--- src/rtl/raster_zstage.sv ---
// raster_zstage: depth-test and write-back stage at the tail of the raster pipeline.
//
// Fragments arrive through a valid/ready handshake (S0), the stored depth is
// read from the Z buffer and compared with the selected depth function (S1), and
// passing fragments appear on the registered colour/Z write port (S2).  The block
// also runs the framebuffer clear sweep and forwards in-flight writes so that
// back-to-back fragments to one pixel test against current data.
//
// Optional feature: define RASTER_ZFLOAT_EN to compare Z as a sign-magnitude
// float instead of an unsigned integer.
//
// Ports:
//   clk, reset                  clock, asynchronous active-high reset
//   frag_valid / frag_ready     fragment handshake
//   frag_addr/_z/_color         fragment pixel address, depth, colour
//   depth_func, z_write         depth function and Z write enable (per fragment)
//   clear_start, clear_busy     clear request pulse, clear pending/sweeping
//   zbuf_rden/_raddr/_rdata     Z buffer read port (data one cycle after rden)
//   fb_wren/_zen/_waddr/_wcolor/_wz  combined colour/Z write port
//   frag_passed                 pulse per passing fragment, aligned with fb_wren
module raster_zstage #(
    parameter int unsigned     ZW          = 18,
    parameter int unsigned     CW          = 16,
    parameter int unsigned     AW          = 19,
    parameter int unsigned     DEPTH       = 307200,
    parameter logic [ZW-1:0]   CLEAR_Z     = '0,
    parameter logic [CW-1:0]   CLEAR_COLOR = '0
) (
    input  logic          clk,
    input  logic          reset,
    input  logic          frag_valid,
    output logic          frag_ready,
    input  logic [AW-1:0] frag_addr,
    input  logic [ZW-1:0] frag_z,
    input  logic [CW-1:0] frag_color,
    input  logic [1:0]    depth_func,
    input  logic          z_write,
    input  logic          clear_start,
    output logic          clear_busy,
    output logic          zbuf_rden,
    output logic [AW-1:0] zbuf_raddr,
    input  logic [ZW-1:0] zbuf_rdata,
    output logic          fb_wren,
    output logic          fb_zen,
    output logic [AW-1:0] fb_waddr,
    output logic [CW-1:0] fb_wcolor,
    output logic [ZW-1:0] fb_wz,
    output logic          frag_passed
);

    typedef enum logic [1:0] {
        IDLE  = 2'd0,
        DRAIN = 2'd1,
        CLEAR = 2'd2
    } stateT;

    localparam logic [1:0] FUNC_GREATER = 2'b00;
    localparam logic [1:0] FUNC_GEQUAL  = 2'b01;
    localparam logic [1:0] FUNC_LESS    = 2'b10;

    localparam logic [AW-1:0] LAST_ADDR = AW'(DEPTH - 1);

    stateT         state, stateNext;
    logic [AW-1:0] clearCnt;
    logic [AW-1:0] clearAddr;
    logic          loadClear;
    logic          flushHist;
    logic          accept;

    logic          s1Valid;
    logic [AW-1:0] s1Addr;
    logic [ZW-1:0] s1Z;
    logic [CW-1:0] s1Color;
    logic [1:0]    s1Func;
    logic          s1ZWrite;

    logic          prevValid;
    logic [AW-1:0] prevAddr;
    logic [ZW-1:0] prevZ;

    logic [ZW-1:0] storedZ;
    logic [ZW-1:0] fragKey;
    logic [ZW-1:0] storedKey;
    logic          depthPass;

`ifdef RASTER_ZFLOAT_EN
    // Monotonic key: negatives invert all bits, positives invert the sign bit.
    // Both zeros map to the +0 key so that +0 and -0 compare equal.
    function automatic logic [ZW-1:0] zKey(input logic [ZW-1:0] z);
        if (z[ZW-2:0] == '0)
            return {1'b1, {(ZW-1){1'b0}}};
        else if (z[ZW-1])
            return ~z;
        else
            return {1'b1, z[ZW-2:0]};
    endfunction
`else
    function automatic logic [ZW-1:0] zKey(input logic [ZW-1:0] z);
        return z;
    endfunction
`endif

    // ---------------------------------------------------------------- S0
    // Ready is held low while reset is asserted even though the state
    // register already sits in IDLE.
    assign accept     = frag_valid & frag_ready;
    assign zbuf_rden  = accept;
    assign zbuf_raddr = reset ? '0 : frag_addr;

    // ---------------------------------------------------------------- FSM
    always_ff @(posedge clk or posedge reset) begin
        if (reset)
            state <= IDLE;
        else
            state <= stateNext;
    end

    // clearCnt always equals the address currently shown on fb_waddr during
    // CLEAR, so the write for the next address is loaded one cycle ahead.
    always_comb begin
        stateNext  = state;
        loadClear  = 1'b0;
        clearAddr  = '0;
        frag_ready = 1'b0;
        clear_busy = 1'b0;
        unique case (state)
            IDLE: begin
                frag_ready = ~reset;
                if (clear_start)
                    stateNext = DRAIN;
            end
            DRAIN: begin
                clear_busy = 1'b1;
                if (!s1Valid && !fb_wren) begin
                    stateNext = CLEAR;
                    loadClear = 1'b1;
                end
            end
            CLEAR: begin
                clear_busy = 1'b1;
                if (clearCnt == LAST_ADDR) begin
                    stateNext = IDLE;
                end else begin
                    loadClear = 1'b1;
                    clearAddr = clearCnt + AW'(1);
                end
            end
            default: stateNext = IDLE;
        endcase
    end

    assign flushHist = (state == CLEAR) && (stateNext == IDLE);

    // ---------------------------------------------------------------- S1
    // Newest matching write wins: S2 registers, then last cycle's write,
    // then the Z buffer (which returns pre-write data on a collision).
    always_comb begin
        storedZ = zbuf_rdata;
        if (fb_wren && fb_zen && (fb_waddr == s1Addr))
            storedZ = fb_wz;
        else if (prevValid && (prevAddr == s1Addr))
            storedZ = prevZ;
    end

    always_comb begin
        fragKey   = zKey(s1Z);
        storedKey = zKey(storedZ);
        unique case (s1Func)
            FUNC_GREATER: depthPass = fragKey >  storedKey;
            FUNC_GEQUAL:  depthPass = fragKey >= storedKey;
            FUNC_LESS:    depthPass = fragKey <  storedKey;
            default:      depthPass = 1'b1;
        endcase
    end

    // ---------------------------------------------------------------- datapath
    always_ff @(posedge clk or posedge reset) begin
        if (reset) begin
            s1Valid     <= 1'b0;
            s1Addr      <= '0;
            s1Z         <= '0;
            s1Color     <= '0;
            s1Func      <= '0;
            s1ZWrite    <= 1'b0;
            clearCnt    <= '0;
            prevValid   <= 1'b0;
            prevAddr    <= '0;
            prevZ       <= '0;
            fb_wren     <= 1'b0;
            fb_zen      <= 1'b0;
            fb_waddr    <= '0;
            fb_wcolor   <= '0;
            fb_wz       <= '0;
            frag_passed <= 1'b0;
        end else begin
            s1Valid <= accept;
            if (accept) begin
                s1Addr   <= frag_addr;
                s1Z      <= frag_z;
                s1Color  <= frag_color;
                s1Func   <= depth_func;
                s1ZWrite <= z_write;
            end

            clearCnt <= loadClear ? clearAddr : '0;

            prevValid <= fb_wren & fb_zen & ~flushHist;
            prevAddr  <= fb_waddr;
            prevZ     <= fb_wz;

            if (loadClear) begin
                fb_wren     <= 1'b1;
                fb_zen      <= 1'b1;
                fb_waddr    <= clearAddr;
                fb_wcolor   <= CLEAR_COLOR;
                fb_wz       <= CLEAR_Z;
                frag_passed <= 1'b0;
            end else if (s1Valid && depthPass) begin
                fb_wren     <= 1'b1;
                fb_zen      <= s1ZWrite;
                fb_waddr    <= s1Addr;
                fb_wcolor   <= s1Color;
                fb_wz       <= s1Z;
                frag_passed <= 1'b1;
            end else begin
                fb_wren     <= 1'b0;
                fb_zen      <= 1'b0;
                frag_passed <= 1'b0;
            end
        end
    end

endmodule

--- config.mk ---
export PLATFORM = asap7
export DESIGN_NAME = raster_zstage
export DESIGN_NICKNAME = d
export VERILOG_FILES = /design/src/rtl/raster_zstage.sv
export SDC_FILE = /design/constraint.sdc
export NUM_CORES = 1
export LEC_CHECK = 0
export BUFFER_PORTS_ARGS = -buffer_cell BUFx2_ASAP7_75t_R
export CORE_AREA = 0.8 0.8 11.7 22.6
export CORNER = BC
export CTS_CLUSTER_DIAMETER = 20
export DETAILED_ROUTE_END_ITERATION = 10
export DIE_AREA = 0 0 12.5 23.4
export PLACE_DENSITY = 0.9
export SLEW_MARGIN = 20
export SYNTH_ARGS = -nofsm -noshare
export SYNTH_HDL_FRONTEND = slang
export SYNTH_SLANG_ARGS = --single-unit
--- constraint.sdc ---
# times in ps, capacitances in fF
create_clock -name clk -period 510 [get_ports clk]
set_input_delay 51 -clock clk [delete_from_list [all_inputs] [get_ports clk]]
set_output_delay 51 -clock clk [all_outputs]
set_load 1 [all_outputs]
Word level (Yosys, flattened, before mapping). Cells that the tools add are included.

$add $sub $neg: 1. Magnitude comparators: 3. Equality and inequality tests: 7. Muxes and demuxes: 27. Bitwise operators: 5. Reductions and logical operators: 13.

Operator list (number): $mux 19 (6); $mux 18 (4); $eq 19x19->1 (2); $mux 16 (2); $add 19x1->19 const B (1); $eq 19x19->1 const B (1); $ge 18x18->1 (1); $gt 18x18->1 (1); $lt 18x18->1 (1); $mux 1 (9); $logic_and 1x1->1 (6); $logic_not 2->1 (3); $mux 2 (3); $pmux 2 s3 (1); $eq 2x1->1 const B (2); $eq 2x2->1 const B (2); $and 1x1->1 (3); $pmux 1 s3 (1); $logic_not 1->1 (2); $not 1->1 (2); $pmux 1 s2 (1); $reduce_bool 2->1 (1); $reduce_or 2->1 (1).

Bits in registers: 172. Output and inout port bits: 78. Logic and storage cells: 73.

Depth between registers and ports, before layout. Gate-level depths: netlist (run 1).

Word-level depth: 9. Gate-level depth with buffers: 17.

Worst setup path after synthesis (run 1). Ideal clock, no wire load.

Path kind: reg2reg. Start point: register s1Addr[8]. End point: register fb_waddr[8]. Setup time: 14.7 ps. Data arrival time: 397.0 ps. Data required time: 495.3 ps. Path slack: 98.3 ps. Cell stages (with the launch flop): 18. Cells stage by stage: DFFASRHQNx1 -> XOR2x2 -> OR4x1 -> OR3x1 -> BUFx3 -> BUFx3 -> OR4x1 -> OA211x2 -> AOI211x1 -> MAJx2 -> OA31x2 -> AO31x2 -> AO32x1 -> AOI221x1 -> BUFx6f -> BUFx3 -> AOI21x1 -> OA22x2.

Word-level cells in the longest chain between the ends: 8. Elaborated cells between the ends (all ways): 14.

RTL lines: from (decl) (RTL line 71) `logic [AW-1:0] s1Addr;`; from (signal assigned) (RTL line 198) `s1Addr <= frag_addr;`; $eq 19x19->1 (RTL line 161) `else if (prevValid && (prevAddr == s1Addr))`; $logic_and 1x1->1 (RTL line 161); $mux 18 (RTL line 161); $mux 18 (RTL line 159) `if (fb_wren && fb_zen && (fb_waddr == s1Addr))`; $lt 18x18->1 (tied with other cells) (RTL line 171) `FUNC_LESS: depthPass = fragKey < storedKey;`; $pmux 1 s3 (RTL line 168) `unique case (s1Func)`; $logic_and 1x1->1 (RTL line 218) `end else if (s1Valid && depthPass) begin`; $reduce_bool 2->1 (no source line); to (signal assigned) (RTL line 214) `fb_waddr <= clearAddr;`; to (signal assigned) (RTL line 221) `fb_waddr <= s1Addr;`; to (decl) (RTL line 45) `output logic [AW-1:0] fb_waddr,`.

Parallel ways exist; a longest one is shown, timed or not. The select of a mux whose other input is x is not followed. A chain may end at the register's enable or synchronous reset.

Final worst setup path (run 1).
Start point: register s1Addr[15]. End point: register fb_waddr[11].

Word-level cells in the longest chain between the ends: 8. Elaborated cells between the ends (all ways): 12.

RTL lines (RTL line): $eq 19x19->1 (161); $logic_and 1x1->1 (161); $mux 18 (161); $mux 18 (*) (159); $lt 18x18->1 (tied with other cells) (171); $pmux 1 s3 (*) (168); $logic_and 1x1->1 (*) (218); $reduce_bool 2->1 (no source line) (*).

Mark *: on every way between the ends. The rest lies on a longest branch, timed or not.

==> flow_metrics.env, run 1 <==
export IMPL_outcome="complete, no violations"
export IMPL_cts_root_buffer="BUFx8"
export IMPL_leakage_nw=76.10
export IMPL_grt_ovfl_total=0
export IMPL_die_w_um=12.50
export IMPL_grt_pass1_vias=8714
export IMPL_wl_um=3000
export IMPL_clockBufferDepth=2
export IMPL_switchingPower_w=0.0009360
export IMPL_drtIter0Drc=198
export IMPL_io_buffers=155
export IMPL_slowest_stage="DFFASRHQNx1"
export IMPL_stdcell_count=1316
export IMPL_final_setup_worst_slack_ps=30.39
export IMPL_syn_area_sq_um=132.9
export IMPL_p_seq_share_pct=35.6
export IMPL_synth_area_top_cells="DFFASRHQNx1 49%, NAND2x1 5.5%, AO31x2 4.4%"
export IMPL_hold_viol_final=0
export IMPL_gp_congestion=0.5953
export IMPL_dieArea_sq_um=292.5
export IMPL_cts_hold_repair_buffers=0
export IMPL_intPower_w=0.001749
export IMPL_area_growth_pct=20.97
export IMPL_yosys_warnings=1
export IMPL_fp_row_count=80
export IMPL_syn_inst=830
export IMPL_vias=9096
export IMPL_slowest_delay_ps=57
export IMPL_cts_sinks=172
export IMPL_p_clk_share_pct=21.8
export IMPL_initial_utilization_pct=56.67
export IMPL_yosysMostFrequentCell="DFFASRHQNx1"
export IMPL_grt_pass1_wl_um=4622
export IMPL_antenna_cells=0
export IMPL_viasPerCell=6.912
export IMPL_crit_start="s1Addr[15]$_DFFE_PP0P_"
export IMPL_first_pass_iters=4
export IMPL_core_area_sq_um=234.4
export IMPL_finClkSkew_ps=7.410
export IMPL_peakVddDrop_uv=8179
export IMPL_hpwl_um=2265
export IMPL_final_nets=1221
export IMPL_async_reset_ff_share_pct=100.0
export IMPL_synth_common_cells="172 x DFFASRHQNx1, 110 x INVx1, 84 x NAND2x1"
export IMPL_relSlewSlack_pct=46.71
export IMPL_swShare_pct=34.86
export IMPL_powerDensity_nw_per_um2=16700
export IMPL_synth_cell_types=39
export IMPL_synth_largest_area_cell="DFFASRHQNx1"
export IMPL_critPathBufInv=2
export IMPL_cts_resized=0
export IMPL_finalSetupViolCount=0
export IMPL_critical_path_class="flop to flop"
export IMPL_tightest_slew_ps=170.5
export IMPL_die_y_um=23.40
export IMPL_drv_cap=0
export IMPL_wire_per_inst_um=2.280
export IMPL_yosysSeqAreaShare_pct=49.07
export IMPL_drc_errors=0
export IMPL_insertion_delay_ps=62
export IMPL_synth_seq_cells=172
export IMPL_fillerInstances=1120
export IMPL_ys_flop_type="DFFASRHQNx1"
export IMPL_clkTransAtPathRegs_ps=12
export IMPL_rsz0062_at_grt="no"
export IMPL_max_freq_mhz=2085
export IMPL_comb_power_share_pct=42.6
export IMPL_min_period_ps=479.6
export IMPL_drtAntennaViolNets=0
export IMPL_fin_tns_setup_ps=0
export IMPL_drv_slew=0
export IMPL_end_kind="flop"
export IMPL_timing_hold_ws_ps=2.573
export IMPL_cts_tree="done"
export IMPL_hp_start="frag_color[10]"
export IMPL_drive_gt1_share_pct=38.67
export IMPL_cp_max_fo=30
export IMPL_crit_chain="XOR2x2 > OR4x1 > OR3x1 > OR3x2 > OA211x2 > AOI211x1 > MAJx2 > OA31x2 > AO31x2 > AO32x1 > AOI221x1 > BUFx3 > BUFx6f > AOI21x1 > OA22x2"
export IMPL_syn_avg_cell_area_sq_um=0.1601
export IMPL_required_ps=553
export IMPL_grt_max_degree=86
export IMPL_synth_top_area_share_pct=49.07
export IMPL_cts_made_buffers=17
export IMPL_crit_arrival_ps=522
export IMPL_critical_path_top_delay_family="compound AO/OA/AOI/OAI gates"
export IMPL_startpoint_type="flop"
export IMPL_io_pins=156
export IMPL_grt_usage_pct=12.83
export IMPL_htreeDepth=4
export IMPL_min_path_type="input pin to flop"
export IMPL_dpl_worst_slack_ps=47.75
export IMPL_place_inst=1284
export IMPL_cts_setup_buffers=0
export IMPL_fin_crit_sh_pct=94.04
export IMPL_r2r_start="s1Addr[15]$_DFFE_PP0P_"
power by group through the flow:
| stage | Combinational (W) | Clock, W | Sequential (W) |
|---|---|---|---|
| after floorplan | 0.000959 | 0 | 0.000943 |
| after detailed placement | 0.00114 | 0 | 0.000964 |
| after CTS | 0.00114 | 0.000586 | 0.000956 |
| after global placement | 0.00112 | 0 | 0.000958 |
| final | 0.00114 | 0.000585 | 0.000956 |
| after global routing | 0.00119 | 0.000602 | 0.000968 |
sequential cells by signal (all words and copies together), names as in the netlist:
name and cells:
prevZ 18, s1Valid 1, fragKey 18, state 2
prevAddr 19, clearCnt 19, s1ZWrite 1, fb_waddr 19
s1Addr 19, fb_wcolor 16, fb_wren 1, s1Func 2
fb_wz 18, prevValid 1, frag_passed 1, fb_zen 1
s1Color 16
layer usage:
metal  routed length [um]  share of wire, %  vias to the layer above  global-route usage [%]
M7                      0                 0                        -                       0
M6                      0                 0                        0                       0
M5                    150               5.0                        0                   4.790
M4                    319                11                      135                   3.452
M3                   1713                57                      702                   29.31
M2                    817                27                     4996                   24.68
M1                      -                 -                     3263                       -
metrics by stage:
stage | total power (W) | area (sq um) | utilization [%]
after CTS | 0.002683 | 160.7 | 68.56
final | 0.002685 | 160.7 | 68.56
after global routing | 0.002756 | 160.7 | 68.56
after detailed placement | 0.002101 | 153.6 | 65.51
after global placement | 0.002081 | 153.6 | 65.51
after floorplan | 0.001901 | 140.3 | -
cells in the final DEF, fill, tap and decap left out, drive strengths merged:
| master | synthesis | layout |
|---|---|---|
| AND2 | 31 | 31 |
| AND3 | 21 | 21 |
| AND4 | 20 | 20 |
| AO21 | 29 | 29 |
| AO22 | 2 | 2 |
| AO221 | 3 | 3 |
| AO31 | 25 | 25 |
| AO32 | 2 | 2 |
| AOI21 | 21 | 21 |
| AOI211 | 2 | 2 |
| AOI22 | 1 | 1 |
| AOI221 | 1 | 1 |
| BUF | 48 | 195 |
| DFFASRHQN | 172 | 172 |
| INV | 110 | 118 |
| MAJ | 4 | 4 |
| NAND2 | 84 | 84 |
| NAND3 | 1 | 1 |
| NOR2 | 8 | 8 |
| NOR3 | 6 | 6 |
| OA21 | 55 | 55 |
| OA211 | 39 | 39 |
| OA22 | 17 | 17 |
| OA31 | 9 | 9 |
| OAI21 | 8 | 8 |
| OAI22 | 1 | 1 |
| OR2 | 12 | 12 |
| OR3 | 16 | 16 |
| OR4 | 26 | 26 |
| OR5 | 3 | 3 |
| TIEHI | 1 | 172 |
| XNOR2 | 19 | 19 |
| XOR2 | 33 | 33 |
logic make-up after synthesis:
family	after synthesis	share of synthesized area [%]
buffers and inverters	158	6.968
XOR/XNOR	52	6.310
AO/OA/AOI/OAI	215	21.18
AND/OR/NAND/NOR	228	16.04
other	1	0.03292
flip-flops	172	49.07
adder cells (fa/ha/maj)	4	0.3950
final cells by class:
type | count | area (sq um) | share of cell area [%]
Sequential cell | 172 | 65.20 | 40.57
Inverter | 110 | 4.841 | 3.012
Multi-Input combinational cell | 499 | 58.42 | 36.35
Timing Repair Buffer | 171 | 12.93 | 8.046
Clock inverter | 8 | 0.6415 | 0.3991
Clock buffer | 24 | 6.503 | 4.046
Tie cell | 172 | 7.523 | 4.681
Tap cell | 160 | 4.666 | 2.903
worst paths after layout:
path / endpoint / slack (ps) / cells after the start
max in group asynchronous: fb_wz[0]$_DFFE_PP0P_ / 344 / 4
worst max-delay path: fb_waddr[11]$_DFFE_PP0P_ / 30 / 15
worst min register to register: prevZ[16]$_DFF_PP0_ / 36 / 1
worst min-delay path: s1Color[10]$_DFFE_PP0P_ / 3 / 2
min in group asynchronous: s1Addr[17]$_DFFE_PP0P_ / 10 / 2
worst max register to register: fb_waddr[11]$_DFFE_PP0P_ / 30 / 15
(Power assumes the default switching activity.)
==> run 2, diff against run 1 <==
--- a/config.mk
+++ b/config.mk
@@ -6,12 +6,12 @@
 export NUM_CORES = 1
 export LEC_CHECK = 0
 export BUFFER_PORTS_ARGS = -buffer_cell BUFx2_ASAP7_75t_R
-export CORE_AREA = 0.8 0.8 11.7 22.6
+export CORE_AREA = 0.8 0.8 12.3 23.8
 export CORNER = BC
 export CTS_CLUSTER_DIAMETER = 20
 export DETAILED_ROUTE_END_ITERATION = 10
-export DIE_AREA = 0 0 12.5 23.4
-export PLACE_DENSITY = 0.9
+export DIE_AREA = 0 0 13.1 24.6
+export PLACE_DENSITY = 0.86
 export SLEW_MARGIN = 20
 export SYNTH_ARGS = -nofsm -noshare
 export SYNTH_HDL_FRONTEND = slang
==> constraint.sdc (replaced) <==
# times in ps, capacitances in fF
create_clock -name clk -period 440 [get_ports clk]
set_input_delay 44 -clock clk [delete_from_list [all_inputs] [get_ports clk]]
set_output_delay 44 -clock clk [all_outputs]
set_load 1 [all_outputs]
==> run 2 against run 1 <==
Effect of this change: global-route usage down 1.6 points; fmax up 9.3%; non-clock buffer count up 86; largest cell class unchanged; largest power group unchanged.
==> flow_metrics.env, run 2 (synthesis results as in run 1) <==
export IMPL_core_area_sq_um=262.7
export IMPL_most_common_layout_cells="209 x BUFx2, 172 x DFFASRHQNx1, 172 x TIEHIx1"
export IMPL_clkTransAtPathRegs_ps=11
export IMPL_vias=9532
export IMPL_finClkSkew_ps=7.806
export IMPL_wire_per_inst_um=2.077
export IMPL_final_setup_worst_slack_ps=1.198
export IMPL_final_common_cell="BUFx2"
export IMPL_clockBufferDepth=2
export IMPL_drive_gt1_share_pct=42.83
export IMPL_antenna_cells=0
export IMPL_insertion_delay_ps=62
export IMPL_fin_tns_setup_ps=0
export IMPL_drtIter0Drc=154
export IMPL_cts_root_buffer="BUFx8"
export IMPL_hold_viol_final=0
export IMPL_max_freq_mhz=2279
export IMPL_crit_end="fb_wz[13]$_DFFE_PP0P_"
export IMPL_fillerInstances=1175
export IMPL_rsz0062_at_grt="yes"
export IMPL_peakVddDrop_uv=6782
export IMPL_die_y_um=24.60
export IMPL_grt_max_degree=82
export IMPL_finalSetupViolCount=0
export IMPL_gp_congestion=0.5678
export IMPL_dieArea_sq_um=322.3
export IMPL_tightest_slew_ps=154.5
export IMPL_required_ps=483
export IMPL_reg2reg_depth=14
export IMPL_crit_start="s1Addr[10]$_DFFE_PP0P_"
export IMPL_grt_pass1_wl_um=4546
export IMPL_hpwl_um=2086
export IMPL_dpl_worst_slack_ps=8.012
export IMPL_io_buffers=155
export IMPL_reg2reg_to="fb_wz[13]$_DFFE_PP0P_"
export IMPL_initial_utilization_pct=50.57
export IMPL_drc_errors=0
export IMPL_startpoint_type="flop"
export IMPL_fin_crit_sh_pct=99.73
export IMPL_relSlewSlack_pct=51.72
export IMPL_htreeDepth=4
export IMPL_r2r_slack_ps=1
export IMPL_stdcell_area_sq_um=168.4
export IMPL_crit_arrival_ps=482
export IMPL_fp_row_count=85
export IMPL_cts_tree="done"
export IMPL_min_path_type="input pin to flop"
export IMPL_cp_max_fo=24
export IMPL_die_w_um=13.10
export IMPL_viasPerCell=6.751
export IMPL_drv_slew=0
export IMPL_grt_usage_pct=11.24
export IMPL_grt_pass1_vias=8942
export IMPL_end_kind="flop"
export IMPL_drv_cap=0
export IMPL_first_pass_iters=4
export IMPL_cts_sinks=172
export IMPL_dpl_instance_area_sq_um=155.7
export IMPL_critical_path_class="flop to flop"
export IMPL_outcome="complete, no violations"
export IMPL_wl_um=2933
export IMPL_drtAntennaViolNets=0
export IMPL_r2r_start="s1Addr[10]$_DFFE_PP0P_"
export IMPL_leakage_nw=83.03
export IMPL_min_period_ps=438.8
export IMPL_area_growth_pct=26.77
export IMPL_powerDensity_nw_per_um2=18840
export IMPL_io_pins=156
export IMPL_cts_made_buffers=17
export IMPL_final_nets=1308
export IMPL_grt_ovfl_total=0
==> run 2: stage by stage <==
stage	utilization [%]	total power, W	std cells	hold slack [ps]
after floorplan	-	0.002204	1001	36.70
after global placement	59.27	0.002423	1311	36.73
after detailed placement	59.27	0.002446	1311	37.35
after CTS	63.46	0.003151	1393	0.4107
after global routing	64.11	0.003263	1412	1.378
final	64.11	0.003174	1412	3.464
==> run 2: how the worst min path moves through the flow <==
stage / start / endpoint / slack, ps / depth (start not counted)
3_3_place_gp: fb_wz[9]$_DFFE_PP0P_ / prevZ[9]$_DFF_PP0_ / 37 / 1
5_1_grt: frag_addr[2] / s1Addr[2]$_DFFE_PP0P_ / 1 / 2
4_1_cts: frag_addr[2] / s1Addr[2]$_DFFE_PP0P_ / 0.4 / 2
2_1_floorplan: fb_wz[12]$_DFFE_PP0P_ / prevZ[12]$_DFF_PP0_ / 37 / 1
6_report: frag_addr[2] / s1Addr[2]$_DFFE_PP0P_ / 3 / 2
3_5_place_dp: fb_wz[9]$_DFFE_PP0P_ / prevZ[9]$_DFF_PP0_ / 37 / 1
==> run 2: worst max-delay path, stage by stage (launching register included) <==
cell	delay, ps
DFFASRHQNx1	52
XOR2x2	25
OR4x1	31
OR3x1	25
BUFx6f	17
OR4x1	33
AO31x2	20
XNOR2x2	19
OR4x1	34
AO21x1	21
AO31x2	17
AO32x1	23
AOI221x1	18
BUFx3	32
OA211x2	29
==> run 2: final cells by class <==
type                            instances  area, sq um  area share (%)
Clock buffer                           25        6.736           3.999
Clock inverter                          6       0.5686          0.3376
Inverter                              110        4.841           2.874
Multi-Input combinational cell        500        58.51           34.74
Sequential cell                       172        65.20           38.71
Tap cell                              170        4.957           2.943
Tie cell                              172        7.523           4.466
Timing Repair Buffer                  257        20.11           11.94
==> run 2: repair_timing <==
action                                 in CTS  in global routing
setup endpoints to repair                   0                 54
endpoints found under the hold margin      51                  1
gates resized for setup                     0                  1
hold buffers                               51                  1
setup buffers                               0                 17
==> run 2: power by group <==
part	leakage (nW)	internal, W	switching (W)
clock	7.12	0.000442	0.000252
sequential	19.5	0.000902	0.000189
combinational	56.4	0.000743	0.000645
==> run 2: routing by layer <==
layer | track usage, % | vias up | wire length [um]
M7 | 0 | - | 0
M6 | 0 | 0 | 0
M5 | 2.464 | 0 | 61
M4 | 4.142 | 70 | 416
M3 | 23.86 | 800 | 1528
M2 | 24.56 | 5224 | 926
M1 | - | 3438 | -
==> run 3, diff against run 2 <==
--- a/config.mk
+++ b/config.mk
@@ -11,7 +11,7 @@
 export CTS_CLUSTER_DIAMETER = 20
 export DETAILED_ROUTE_END_ITERATION = 10
 export DIE_AREA = 0 0 13.1 24.6
-export PLACE_DENSITY = 0.86
+export PLACE_DENSITY = 0.77
 export SLEW_MARGIN = 20
 export SYNTH_ARGS = -nofsm -noshare
 export SYNTH_HDL_FRONTEND = slang
==> run 3 against run 2 <==
Effect of this change: global-route usage rose by 0.39 points; sequential power barely moved; setup slack better by 1.0 ps; clock skew is 4.2 ps higher; fmax grew 0.23%; final cell count rose by 1.4%; register-to-register slack about the same; critical path depth is 2 higher; utilization rose by 1.0 points; clock power up 2%; via count increased by 1.2%.
==> flow_metrics.env, run 3 (synthesis results as in run 1) <==
export IMPL_grt_ovfl_total=0
export IMPL_slowest_delay_ps=54
export IMPL_dr_wl_m3_um=1574
export IMPL_relSlewSlack_pct=47.22
export IMPL_viasPerCell=6.735
export IMPL_first_pass_iters=4
export IMPL_io_pins=156
export IMPL_required_ps=486
export IMPL_vias=9645
export IMPL_critPathBufInv=3
export IMPL_drive_gt1_share_pct=43.90
export IMPL_peakVddDrop_uv=5535
export IMPL_dpl_worst_slack_ps=7.739
export IMPL_end_kind="flop"
export IMPL_wl_um=2995
export IMPL_fp_row_count=85
export IMPL_die_y_um=24.60
export IMPL_drv_cap=0
export IMPL_max_freq_mhz=2284
export IMPL_finalPower_w=0.003234
export IMPL_antenna_cells=0
export IMPL_htreeDepth=4
export IMPL_tightest_slew_ps=168.9
export IMPL_startpoint_type="flop"
export IMPL_drtAntennaViolNets=0
export IMPL_cts_sinks=172
export IMPL_grt_usage_pct=11.63
export IMPL_io_buffers=155
export IMPL_insertion_delay_ps=66
export IMPL_fin_crit_sh_pct=99.50
export IMPL_final_common_cell="BUFx2"
export IMPL_die_w_um=13.10
export IMPL_cp_max_fo=18
export IMPL_final_setup_worst_slack_ps=2.220
export IMPL_wire_per_inst_um=2.091
export IMPL_fin_util_pct=65.14
export IMPL_finalSetupViolCount=0
export IMPL_drc_errors=0
export IMPL_leakage_nw=85.13
export IMPL_most_common_layout_cells="211 x BUFx2, 172 x DFFASRHQNx1, 172 x TIEHIx1"
export IMPL_cts_tree="done"
export IMPL_grt_pass1_wl_um=4633
export IMPL_cts_made_buffers=17
export IMPL_wirelength_m2_um=977
export IMPL_gp_congestion=0.5845
export IMPL_clockBufferDepth=2
export IMPL_area_growth_pct=28.80
export IMPL_cp_common_cell="BUFx6f"
export IMPL_core_area_sq_um=262.7
export IMPL_initial_utilization_pct=50.57
export IMPL_powerDensity_nw_per_um2=18900
export IMPL_grt_pass1_vias=8930
export IMPL_critical_path_top_delay_family="compound AO/OA/AOI/OAI gates"
export IMPL_critical_path_class="flop to flop"
export IMPL_clkTransAtPathRegs_ps=11
export IMPL_crit_chain="XOR2x2 > OR4x1 > OR3x1 > BUFx6f > OR4x1 > AO31x2 > OA211x2 > AO221x1 > NAND3x1 > AO31x2 > AO32x1 > AOI221x1 > BUFx6f > BUFx6f > NAND2x1 > OA211x2"
export IMPL_dpl_instance_area_sq_um=156.7
export IMPL_routed_top_layer="M5"
export IMPL_stdcell_area_sq_um=171.1
export IMPL_cts_root_buffer="BUFx8"
export IMPL_min_period_ps=437.8
export IMPL_drv_slew=0
export IMPL_hpwl_um=2140
export IMPL_crit_arrival_ps=483
export IMPL_m4_length_um=380
export IMPL_min_path_type="input pin to flop"
export IMPL_dieArea_sq_um=322.3
export IMPL_outcome="complete, no violations"
export IMPL_drtIter0Drc=190
export IMPL_rsz0062_at_grt="yes"
export IMPL_finClkSkew_ps=12.00
export IMPL_slowest_stage="DFFASRHQNx1"
export IMPL_grt_max_degree=91
export IMPL_final_nets=1327
export IMPL_hold_viol_final=0
run 3: power by group:
| group | internal [W] | switching (W) | total [W] |
|---|---|---|---|
| sequential | 0.000902 | 0.000190 | 0.00109 |
| combinational | 0.000771 | 0.000662 | 0.00143 |
| clock | 0.000444 | 0.000265 | 0.000710 |
run 3: final cells by class:
class                      count  area [sq um]
tap                          170         4.957
timing repair buffer         276         22.03
sequential                   172         65.20
clock buffer                  23         6.590
fill                        1214         91.59
tie                          172         7.523
inverter                     110         4.841
clock inverter                 9         1.268
multi-input combinational    500         58.73
run 3: worst paths after layout:
path	endpoint	cells after the start	slack [ps]	from
min reg2reg	prevZ[15]$_DFF_PP0_	1	33	fb_wz[15]$_DFFE_PP0P_
max in group asynchronous	fragKey[12]$_DFFE_PP0P_	4	309	reset
min	fragKey[15]$_DFFE_PP0P_	3	4	frag_z[15]
min in group asynchronous	s1Color[10]$_DFFE_PP0P_	3	9	reset
max	fb_wcolor[6]$_DFFE_PP0P_	16	2	s1Addr[6]$_DFFE_PP0P_
max reg2reg	fb_wcolor[6]$_DFFE_PP0P_	16	2	s1Addr[6]$_DFFE_PP0P_
run 3: through the flow:
stage          hold WS (ps)  TNS (ps)  cells
2_1_floorplan         36.70         0   1001
3_3_place_gp          36.68         0   1322
3_5_place_dp          37.38         0   1322
4_1_cts             0.06366         0   1407
5_1_grt              0.5949    -45.02   1432
6_report              3.918         0   1432
run 3: worst reg2reg max path: cells and delay by family, from the launching register on:
kind            cells  stage delay [ps]
xor+xnor            1               25
compound gates      7              150
flops               1               54
buf+inv             3               63
simple gates        5              129
run 3: what timing repair did:
| item | 4_1_cts | 5_1_grt |
|---|---|---|
| setup endpoints to repair | 0 | 46 |
| endpoints found under the hold margin | 57 | 3 |
| setup buffers | 0 | 21 |
| resized for setup | 0 | 6 |
| hold buffers | 53 | 3 |
run 3: routing by layer:
metal | up-vias | GRT usage [%]
M4 | 81 | 3.939
M1 | 3474 | -
M7 | - | 0
M5 | 0 | 3.040
M6 | 0 | 0
M2 | 5316 | 25.62
M3 | 774 | 24.42
